File: config.mk
export PLATFORM = ihp-sg13g2
export DESIGN_NAME = imem_fetch_unit
export DESIGN_NICKNAME = d
export VERILOG_FILES = /design/src/rtl/imem_pkg.sv /design/src/rtl/imem_ram_1w1r.sv /design/src/rtl/imem_fetch_unit.sv
export SDC_FILE = /design/constraint.sdc
export NUM_CORES = 2
export LEC_CHECK = 0
export ABC_AREA = 1
export BUFFER_PORTS_ARGS = -buffer_cell sg13g2_buf_2
export CAP_MARGIN = 20
export CELL_PAD_IN_SITES_DETAIL_PLACEMENT = 0
export CELL_PAD_IN_SITES_GLOBAL_PLACEMENT = 2
export CORE_UTILIZATION = 35
export CTS_CLUSTER_DIAMETER = 30
export DETAILED_ROUTE_END_ITERATION = 10
export GPL_TIMING_DRIVEN = 0
export PLACE_DENSITY = 0.73
export SYNTH_ARGS = -nofsm -noshare
export SYNTH_HDL_FRONTEND = slang
export SYNTH_SLANG_ARGS = --single-unit
File: constraint.sdc
create_clock -name i_clock -period 2.2 [get_ports i_clock]
set_clock_uncertainty 0.15 [all_clocks]
set_input_delay 0.11 -clock i_clock [delete_from_list [all_inputs] [get_ports i_clock]]
set_output_delay 0.11 -clock i_clock [all_outputs]
set_load 0.1 [all_outputs]
File: src/rtl/imem_pkg.sv
// Shared types, constants and address helpers for the instruction memory.
package imem_pkg;

  localparam logic [31:0] RV_NOP = 32'h00000013;

  // Helpers work on a wide address; callers size-cast in and out.
  localparam int ADDR_W = 64;

  typedef enum logic [0:0] {
    FILL = 1'b0,
    RUN  = 1'b1
  } imem_state_t;

  function automatic logic [ADDR_W-1:0] word_index(input logic [ADDR_W-1:0] addr);
    return addr >> 2;
  endfunction

  function automatic logic addr_fault(input logic [ADDR_W-1:0] addr, input int depth);
    return (addr[1:0] != 2'b00) || ((addr >> 2) >= ADDR_W'(unsigned'(depth)));
  endfunction

endpackage

File: src/rtl/imem_ram_1w1r.sv
// DEPTH x XLEN single-write / single-read RAM with registered read and write-first bypass.
module imem_ram_1w1r #(
  parameter int XLEN  = 32,
  parameter int DEPTH = 64
) (
  input  logic                     i_clock,
  input  logic                     i_we,
  input  logic [$clog2(DEPTH)-1:0] i_waddr,
  input  logic [XLEN-1:0]          i_wdata,
  input  logic                     i_re,
  input  logic [$clog2(DEPTH)-1:0] i_raddr,
  output logic [XLEN-1:0]          o_rdata
);

  logic [XLEN-1:0] r_mem [DEPTH];
  logic [XLEN-1:0] r_rdata;

  always_ff @(posedge i_clock) begin
    if (i_we) begin
      r_mem[i_waddr] <= i_wdata;
    end
    // The read register holds between reads so the fetch output can hold its last value.
    if (i_re) begin
      r_rdata <= (i_we && (i_waddr == i_raddr)) ? i_wdata : r_mem[i_raddr];
    end
  end

  assign o_rdata = r_rdata;

endmodule

File: src/rtl/imem_fetch_unit.sv
// Instruction memory: byte-addressed fetch port, programming port, NOP fill after reset.
// Define IMEM_WRITE_PROTECT_EN to add i_wp_lock and the o_wp_reject_cnt counter.
module imem_fetch_unit
  import imem_pkg::*;
#(
  parameter int              XLEN      = 32,
  parameter int              DEPTH     = 64,
  parameter logic [XLEN-1:0] FILL_WORD = XLEN'(RV_NOP)
) (
  input  logic            i_clock,
  input  logic            i_reset,
  input  logic            i_fetch_req,
  input  logic [XLEN-1:0] i_fetch_addr,
  output logic            o_fetch_ready,
  output logic            o_fetch_valid,
  output logic [XLEN-1:0] o_fetch_instr,
  output logic            o_fetch_fault,
  input  logic            i_prog_we,
  input  logic [XLEN-1:0] i_prog_addr,
  input  logic [XLEN-1:0] i_prog_data,
  output logic            o_prog_ack,
`ifdef IMEM_WRITE_PROTECT_EN
  input  logic            i_wp_lock,
  output logic [7:0]      o_wp_reject_cnt,
`endif
  output logic            o_init_done
);

  localparam int AW = $clog2(DEPTH);

  imem_state_t     r_state;
  logic [AW-1:0]   r_cnt;
  logic            r_init_done;
  logic            r_valid;
  logic            r_fault;
  logic            r_have_data;
  logic            r_prog_ack;

  logic            w_run;
  logic            w_fetch_acc;
  logic            w_fetch_fault;
  logic [AW-1:0]   w_fetch_idx;
  logic            w_prog_fault;
  logic [AW-1:0]   w_prog_idx;
  logic            w_prog_ok;
  logic            w_wp_block;
  logic            w_ram_we;
  logic [AW-1:0]   w_ram_waddr;
  logic [XLEN-1:0] w_ram_wdata;
  logic            w_ram_re;
  logic [XLEN-1:0] w_ram_rdata;

  assign w_run         = (r_state == RUN);
  assign w_fetch_fault = addr_fault(ADDR_W'(i_fetch_addr), DEPTH);
  assign w_fetch_idx   = AW'(word_index(ADDR_W'(i_fetch_addr)));
  assign w_prog_fault  = addr_fault(ADDR_W'(i_prog_addr), DEPTH);
  assign w_prog_idx    = AW'(word_index(ADDR_W'(i_prog_addr)));

`ifdef IMEM_WRITE_PROTECT_EN
  assign w_wp_block = i_wp_lock;
`else
  assign w_wp_block = 1'b0;
`endif

  assign w_fetch_acc = i_fetch_req & w_run;
  assign w_prog_ok   = w_run & i_prog_we & ~w_prog_fault & ~w_wp_block;
  // Faulting fetches never touch the array.
  assign w_ram_re    = w_fetch_acc & ~w_fetch_fault;

  always_comb begin
    w_ram_we    = 1'b1;
    w_ram_waddr = r_cnt;
    w_ram_wdata = FILL_WORD;
    if (w_run) begin
      w_ram_we    = w_prog_ok;
      w_ram_waddr = w_prog_idx;
      w_ram_wdata = i_prog_data;
    end
  end

  always_ff @(posedge i_clock or posedge i_reset) begin
    if (i_reset) begin
      r_state     <= FILL;
      r_cnt       <= '0;
      r_init_done <= 1'b0;
      r_valid     <= 1'b0;
      r_fault     <= 1'b0;
      r_have_data <= 1'b0;
      r_prog_ack  <= 1'b0;
    end else begin
      r_valid    <= w_fetch_acc;
      r_prog_ack <= w_prog_ok;
      if (w_fetch_acc) begin
        r_fault     <= w_fetch_fault;
        r_have_data <= 1'b1;
      end
      if (!w_run) begin
        r_cnt <= r_cnt + 1'b1;
        if (r_cnt == AW'(DEPTH - 1)) begin
          r_state     <= RUN;
          r_init_done <= 1'b1;
        end
      end
    end
  end

`ifdef IMEM_WRITE_PROTECT_EN
  logic [7:0] r_wp_cnt;

  always_ff @(posedge i_clock or posedge i_reset) begin
    if (i_reset) begin
      r_wp_cnt <= 8'd0;
    end else if (w_run && i_prog_we && i_wp_lock && (r_wp_cnt != 8'hFF)) begin
      r_wp_cnt <= r_wp_cnt + 8'd1;
    end
  end

  assign o_wp_reject_cnt = r_wp_cnt;
`endif

  imem_ram_1w1r #(
    .XLEN  (XLEN),
    .DEPTH (DEPTH)
  ) u_ram (
    .i_clock (i_clock),
    .i_we    (w_ram_we),
    .i_waddr (w_ram_waddr),
    .i_wdata (w_ram_wdata),
    .i_re    (w_ram_re),
    .i_raddr (w_fetch_idx),
    .o_rdata (w_ram_rdata)
  );

  // The RAM read register has no reset, so the output reads zero until the first fetch.
  assign o_fetch_instr = !r_have_data ? '0 : (r_fault ? FILL_WORD : w_ram_rdata);
  assign o_fetch_valid = r_valid;
  assign o_fetch_fault = r_fault;
  assign o_fetch_ready = w_run;
  assign o_prog_ack    = r_prog_ack;
  assign o_init_done   = r_init_done;

endmodule
Word level (Yosys, flattened, before mapping)
Memories as Yosys holds them, arrays and structs flattened. A register that Yosys moved wholly into a read port is not among the register bits.
Cells that the tools add are included.
Word-level totals
  bits in registers: 12
  memory bits (writable): 2048
  input bits: 100
  output and inout port bits: 37
  word-level logic and storage cells: 33
  memories: 1
Operators by class
  add/subtract/negate cells: 1
  order comparisons: 2
  equality and inequality tests: 1
  multiplexer cells: 9
  bitwise logic cells: 7
  reduce and logical (&&, ||, !) cells: 5
Memories
  u_ram.r_mem: depth 64, bits a word 32, rd ports 1, clocked after Yosys merged registers in 1, write ports 1, RTL line imem_ram_1w1r.sv:15  | logic [XLEN-1:0] r_mem [DEPTH];
Operators with widths (count)
  2-to-1 mux 32 bit: 3
  >= comparator 30 x 7 -> 1 bit, second input constant: 2
  adder 6 x 1 -> 6 bit, second input constant: 1
  == test 6 bit, second input constant: 1
  2-to-1 mux 6 bit: 1
  2-to-1 mux 1 bit: 5
  AND 1 bit: 4
  nonzero test 2 bit: 2
  NOT 1 bit: 3
  logical OR 1 bit: 2
  AND reduction 2 bit: 1

Logic depth before layout (Yosys ltp)
  depth in word-level cells: 7
  mapped depth: 17
  mapped depth without buffers: 11

By module
Synthesis repeated with hierarchy kept, for this count alone.
Second synthesis, totals
  cell total of the unflattened synthesis: 12205
  area, all modules: 196463.2 um^2
By module, submodules not included
  imem_ram_1w1r: instances 1, cells an instance 11978, area an instance 194229.6 um^2, sequential area each 101896.7 um^2
  imem_fetch_unit: instances 1, cells an instance 227, area an instance 2233.5 um^2, sequential area each 587.9 um^2

Worst setup path after synthesis
Ideal clock, no wire load.
  path type: reg-to-reg
  start point: register r_state (netlist: o_fetch_ready)
  end point: memory u_ram.r_mem[19][10]
  setup time: 128 ps
  arrival time: 1695 ps
  required time: 1922 ps
  path slack: 227 ps
  cell stages (with the launch flop): 14
  buffers on the path: 6
  clock period less this slack: 1973 ps
  cells stage by stage: dfrbpq_1 -> buf_8 -> inv_8 -> buf_16 -> o21ai_1 -> buf_8 -> inv_8 -> nor3_2 -> and2_1 -> buf_8 -> nand2_2 -> buf_16 -> buf_16 -> o21ai_1
On the way
  word-level cells in the longest chain between the ends: 5
  elaborated cells between the ends (all ways): 7
  classes of those cells: mux: 5; bitwise: 2
RTL lines
  from (decl): RTL line imem_fetch_unit.sv:31  | imem_state_t r_state;
  from (signal assigned): RTL line imem_fetch_unit.sv:83  | r_state <= FILL;
  from (signal assigned): RTL line imem_fetch_unit.sv:100  | r_state <= RUN;
  AND 1 bit (2 in series): RTL line imem_fetch_unit.sv:66  | assign w_prog_ok = w_run & i_prog_we & ~w_prog_fault & ~w_wp_block;
  2-to-1 mux 1 bit: RTL line imem_fetch_unit.sv:74  | if (w_run) begin
  2-to-1 mux 1 bit: RTL line imem_ram_1w1r.sv:19  | if (i_we) begin
  2-to-1 mux 1 bit (not written as such): RTL line imem_ram_1w1r.sv:20  | r_mem[i_waddr] <= i_wdata;
  to (decl): RTL line imem_ram_1w1r.sv:15
Several ways; a longest one is shown, not always the timed one.

Final worst setup path
  start point: input i_fetch_addr[2]
  end point: register u_ram.r_rdata[30] (netlist: u_ram.o_rdata[30]), read port of u_ram.r_mem
On the way
  word-level cells in the longest chain between the ends: 4
RTL lines
  from (decl): RTL line imem_fetch_unit.sv:13  | input logic [XLEN-1:0] i_fetch_addr,
  >= comparator 30 x 7 -> 1 bit: RTL line imem_pkg.sv:19  | return (addr[1:0] != 2'b00) || ((addr >> 2) >= ADDR_W'(unsigned'(depth)));
  logical OR 1 bit: RTL line imem_pkg.sv:19
  NOT 1 bit: RTL line imem_fetch_unit.sv:68  | assign w_ram_re = w_fetch_acc & ~w_fetch_fault;
  AND 1 bit: RTL line imem_fetch_unit.sv:68
  to (decl): RTL line imem_ram_1w1r.sv:16  | logic [XLEN-1:0] r_rdata;
Several ways; a longest one is shown, not always the timed one.
A chain may end at the register's enable or synchronous reset.

==> results.yml <==
sta:
  top_achievable_clock_speed_ghz: 0.3391
  final-setup-viol-count: 992
  max_slew.worst_pin.slew_ns: 0.9871
  rsz0062_at_grt: "yes"
  setup-tns-final_ns: -96.41
  finalCritPeriodShare: 1.340
  setup_ws_ns: -0.7486
  post-route-min-period_ns: 2.949
  drv_fanout: 42
  max-slew-margin-rel: 0.6063
  finalHoldViolCount: 0
  slew_violations: 0
floorplanning:
  n_tap_cell: 0
  placement_rows: 198
  floorplan.initialDensity: 0.3509
  die_height_um: 785.1
  core_region_area_um2: 561200
  die_w_um: 785.1
  floorplan.die_area_um2: 616400
  io_pins: 137
pwr:
  p_leak_nw: 19320
  internal_power_mw: 118.9
  power.switching_mw: 29.27
  power.density_nw_per_um2: 504.2
  p_comb_frac: 0.054
  clkPwrFrac: 0.601
  power.total_mw: 148.2
  power.share.switching: 0.1975
  power.share.sequential: 0.345
  ir_drop_mv: 32.59
clocking:
  max-clock-path-buffers: 5
  root_buffer: "sg13g2_buf_16"
  insertion_delay_ns: 0.57
  cts_num_sinks: 2092
  cts_tree: "done"
  h-tree-depth: 7
  clk_pin_slew_ns: 0.02
  cts_made_buffers: 947
run:
  cap_viol_max_count: 0
layout:
  total_area_of_multi_input_combinational_cells_um2: 73900
  layout-drive-gt1-share: 0.2169
  sequential_cell_area_um2: 102500
  area_growth_pct: 49.28
  finish.net_count: 17220
  fillerInstances: 31300
  finalInstanceArea_um2: 294000
worst_setup_path:
  worst_path_largest_cell_delay_ns: 0.60
  timing.critical_path.required_ns: 2.50
  timing.rr.end: "u_ram.r_mem[17][26]"
  crit_slowest_cell: "sg13g2_nand3_1"
  worst_setup_path_end_kind: "flip-flop"
  critPathMostFrequentCell: "sg13g2_nand3_1"
  cp.arrival_ns: 3.24
  nature_of_the_critical_path_startpoint: "primary input"
  worstReg2RegStart: "o_fetch_ready"
  timing.critical_path.fanout_max: 8
  timing.critical_path.buf_inv: 8
  kind_of_cell_adding_the_most_delay_to_the_critical_path: "simple AND/OR/NAND/NOR gates"
  ff2ff_path_depth: 11
  regToRegSetupSlack_ns: -0.36
  crit_chain: "buf_4 -> inv_4 -> buf_8 -> buf_8 -> buf_4 -> buf_8 -> buf_2 -> buf_2 -> a21oi_1 -> nand2_1 -> nand3_1 -> nand3_1 -> nand3_1 -> nand3_1 -> nand2_1 -> nand2_1"
  critical_path_class: "in -> reg"
  worstSetupStartpoint: "i_fetch_addr[2]"
detailed_routing:
  dr_total_vias: 128000
  firstDrtPassIters: 8
  wl_per_cell_um: 73.23
  route.detailed.vias_per_inst: 7.176
  antenna_violating_nets_post_route: 0
  drt-total-wl_mm: 1306
  drt_iter0_drc: 24420
  drt_drc_violations_left: 0
min_path:
  worst_hold_path.endpoint: "u_ram.r_mem[44][31]"
  timing.hold.worst.class: "reg -> reg"
  holdCritStartpoint: "u_ram.r_mem[44][31]"
  min_path_cells: 2
global_routing:
  overflow: 0
  grt_pass1_vias: 107200
  grt_pass1_wl_mm: 1550
  globalRouteTotalUtil: 0.2618
  grt_start_max_net_pins: 17
  initial_antenna_violation_count: 169
yosys:
  syn-mean-instance-area_um2: 15.92
  synth-warning-count: 1
  synthFlopType: "sg13g2_dfrbpq_1"
  netlist_instances: 12370
  yosys.cell_types.count: 31
  post_synth_instance_area_um2: 196900
  synth_seq_area_share: 0.5204
  yosys_register_bits: 2092
placed_design:
  globalplace.congestion: 0.6528
  dp_hpwl_mm: 1063
  port_buffers: 130
  place_area_um2: 223800
outcome:
  status: "complete, but fails checks"
  failed_checks: "fanout limit, setup timing"
## power groups by stage
stage | clock, mW | combinational [mW] | sequential [mW]
global placement | 0 | 5.82 | 51.5
finish | 89.0 | 7.99 | 51.2
floorplan | 0 | 1.98 | 51.5
global route | 90.4 | 7.65 | 51.2
detailed placement | 0 | 6.93 | 51.5
CTS | 88.1 | 7.33 | 51.2
## state kept, by name, summed over array words and instances, names as in the netlist
register       count
o_fetch_fault      1
o_fetch_ready      1
o_fetch_valid      1
o_init_done        1
o_prog_ack         1
r_cnt              6
r_have_data        1
u_ram.o_rdata     32
u_ram.r_mem     2048
## metal layers
layer	vias up	global-route usage	wire, µm
Metal5	-	0.04908	93460
Metal4	3381	0.1201	247400
Metal3	14250	0.4087	533600
Metal2	59900	0.4802	431700
Metal1	50460	-	-
## worst max-delay path by stage
| stage | cells after the start | to | slack (ns) |
|---|---|---|---|
| 6_report | 16 | u_ram.o_rdata[30] | -0.75 |
| 5_1_grt | 13 | u_ram.r_mem[11][7] | -0.38 |
| 4_1_cts | 15 | u_ram.r_mem[12][13] | -0.34 |
| 3_5_place_dp | 16 | u_ram.o_rdata[20] | -3.26 |
| 3_3_place_gp | 10 | u_ram.o_rdata[12] | -2.04 |
| 2_1_floorplan | 13 | u_ram.r_mem[19][10] | 0.23 |
## cell families (layout without fill, tap and decap cells)
logic type	count (synthesis)	count (layout)	share of synthesized area
AOI/OAI and AO/OA	2468	2468	0.1138
xor gates and xnor gates	11	11	0.0008108
buffers and inverters	1636	4835	0.1075
DFF	2092	2092	0.5204
other	1	2267	0.00003686
and+or+nand+nor	6163	6163	0.2574
## synthesized netlist by cell type (4+ instances only)
| master | count | area (µm²) |
|---|---|---|
| sg13g2_nand3b_1 | 180 | 2286 |
| sg13g2_and2_1 | 10 | 90.72 |
| sg13g2_nand2b_1 | 675 | 6124 |
| sg13g2_nor2_1 | 317 | 2301 |
| sg13g2_buf_4 | 218 | 3164 |
| sg13g2_nor2b_1 | 91 | 825.6 |
| sg13g2_a21oi_1 | 287 | 2604 |
| sg13g2_nand2_1 | 3254 | 23620 |
| sg13g2_nor2_2 | 7 | 76.20 |
| sg13g2_dfrbpq_1 | 2092 | 102500 |
| sg13g2_nor3_2 | 4 | 65.32 |
| sg13g2_buf_16 | 62 | 2812 |
| sg13g2_buf_1 | 298 | 2163 |
| sg13g2_inv_1 | 410 | 2232 |
| sg13g2_a21o_1 | 7 | 88.91 |
| sg13g2_nor3_1 | 48 | 435.5 |
| sg13g2_nand3_1 | 1287 | 11680 |
| sg13g2_o21ai_1 | 2174 | 19720 |
| sg13g2_nand2_2 | 272 | 2961 |
| sg13g2_buf_8 | 338 | 7972 |
| sg13g2_buf_2 | 304 | 2758 |
| sg13g2_or4_1 | 4 | 58.06 |
| sg13g2_inv_2 | 4 | 29.03 |
| sg13g2_nor4_1 | 7 | 76.20 |
| sg13g2_xnor2_1 | 11 | 159.7 |
## cells in the final DEF (no fill, tap or decap), types with 285 or more instances in the layout
cell type,count
sg13g2_o21ai_1,2174
sg13g2_nand2_2,417
sg13g2_dfrbpq_1,2091
sg13g2_buf_4,391
sg13g2_buf_2,746
sg13g2_nand2_1,3109
sg13g2_nand3_1,1287
sg13g2_buf_1,726
sg13g2_buf_16,1367
sg13g2_buf_8,641
sg13g2_nand2b_1,674
sg13g2_nor2_1,309
sg13g2_a21oi_1,285
sg13g2_inv_1,661
sg13g2_tiehi,2080
## per-stage QoR
step | hold WS [ns] | util | setup slack [ns] | instances
2_1_floorplan | 0.05512 | - | 0.2268 | 14450
3_3_place_gp | 0.1242 | 0.3799 | -2.044 | 14580
3_5_place_dp | 0.1281 | 0.3988 | -3.255 | 15800
4_1_cts | 0.00007333 | 0.5022 | -0.3384 | 17440
5_1_grt | 0.04132 | 0.5229 | -0.3781 | 17740
6_report | 0.1321 | 0.5239 | -0.7486 | 17840
## cell type report
| cell class | count | share of cell area |
|---|---|---|
| clock buffer | 1019 | 0.1532 |
| timing repair buffer | 1726 | 0.09622 |
| inverter | 416 | 0.007925 |
| sequential | 2092 | 0.3486 |
| buffer | 1210 | 0.07783 |
| tie | 2080 | 0.05135 |
| multi-input combinational | 8642 | 0.2514 |
| antenna | 187 | 0.003463 |
| clock inverter | 464 | 0.009943 |
## tightest hold or removal path, stage by stage (launching register included)
cell and delay (ns):
sg13g2_dfrbpq_1 0.17, sg13g2_nand2_1 0.04, sg13g2_o21ai_1 0.04
## timing repair
| item | 4_1_cts | 5_1_grt |
|---|---|---|
| resized for setup | 1458 | 1025 |
| pin swaps | 148 | 114 |
| gates cloned | 0 | 0 |
| setup endpoints to repair | 2110 | 2037 |
| hold buffers | 84 | 0 |
| endpoints found under the hold margin | 219 | 0 |
| setup buffers | 120 | 224 |
Power figures use the tool's default switching activity.
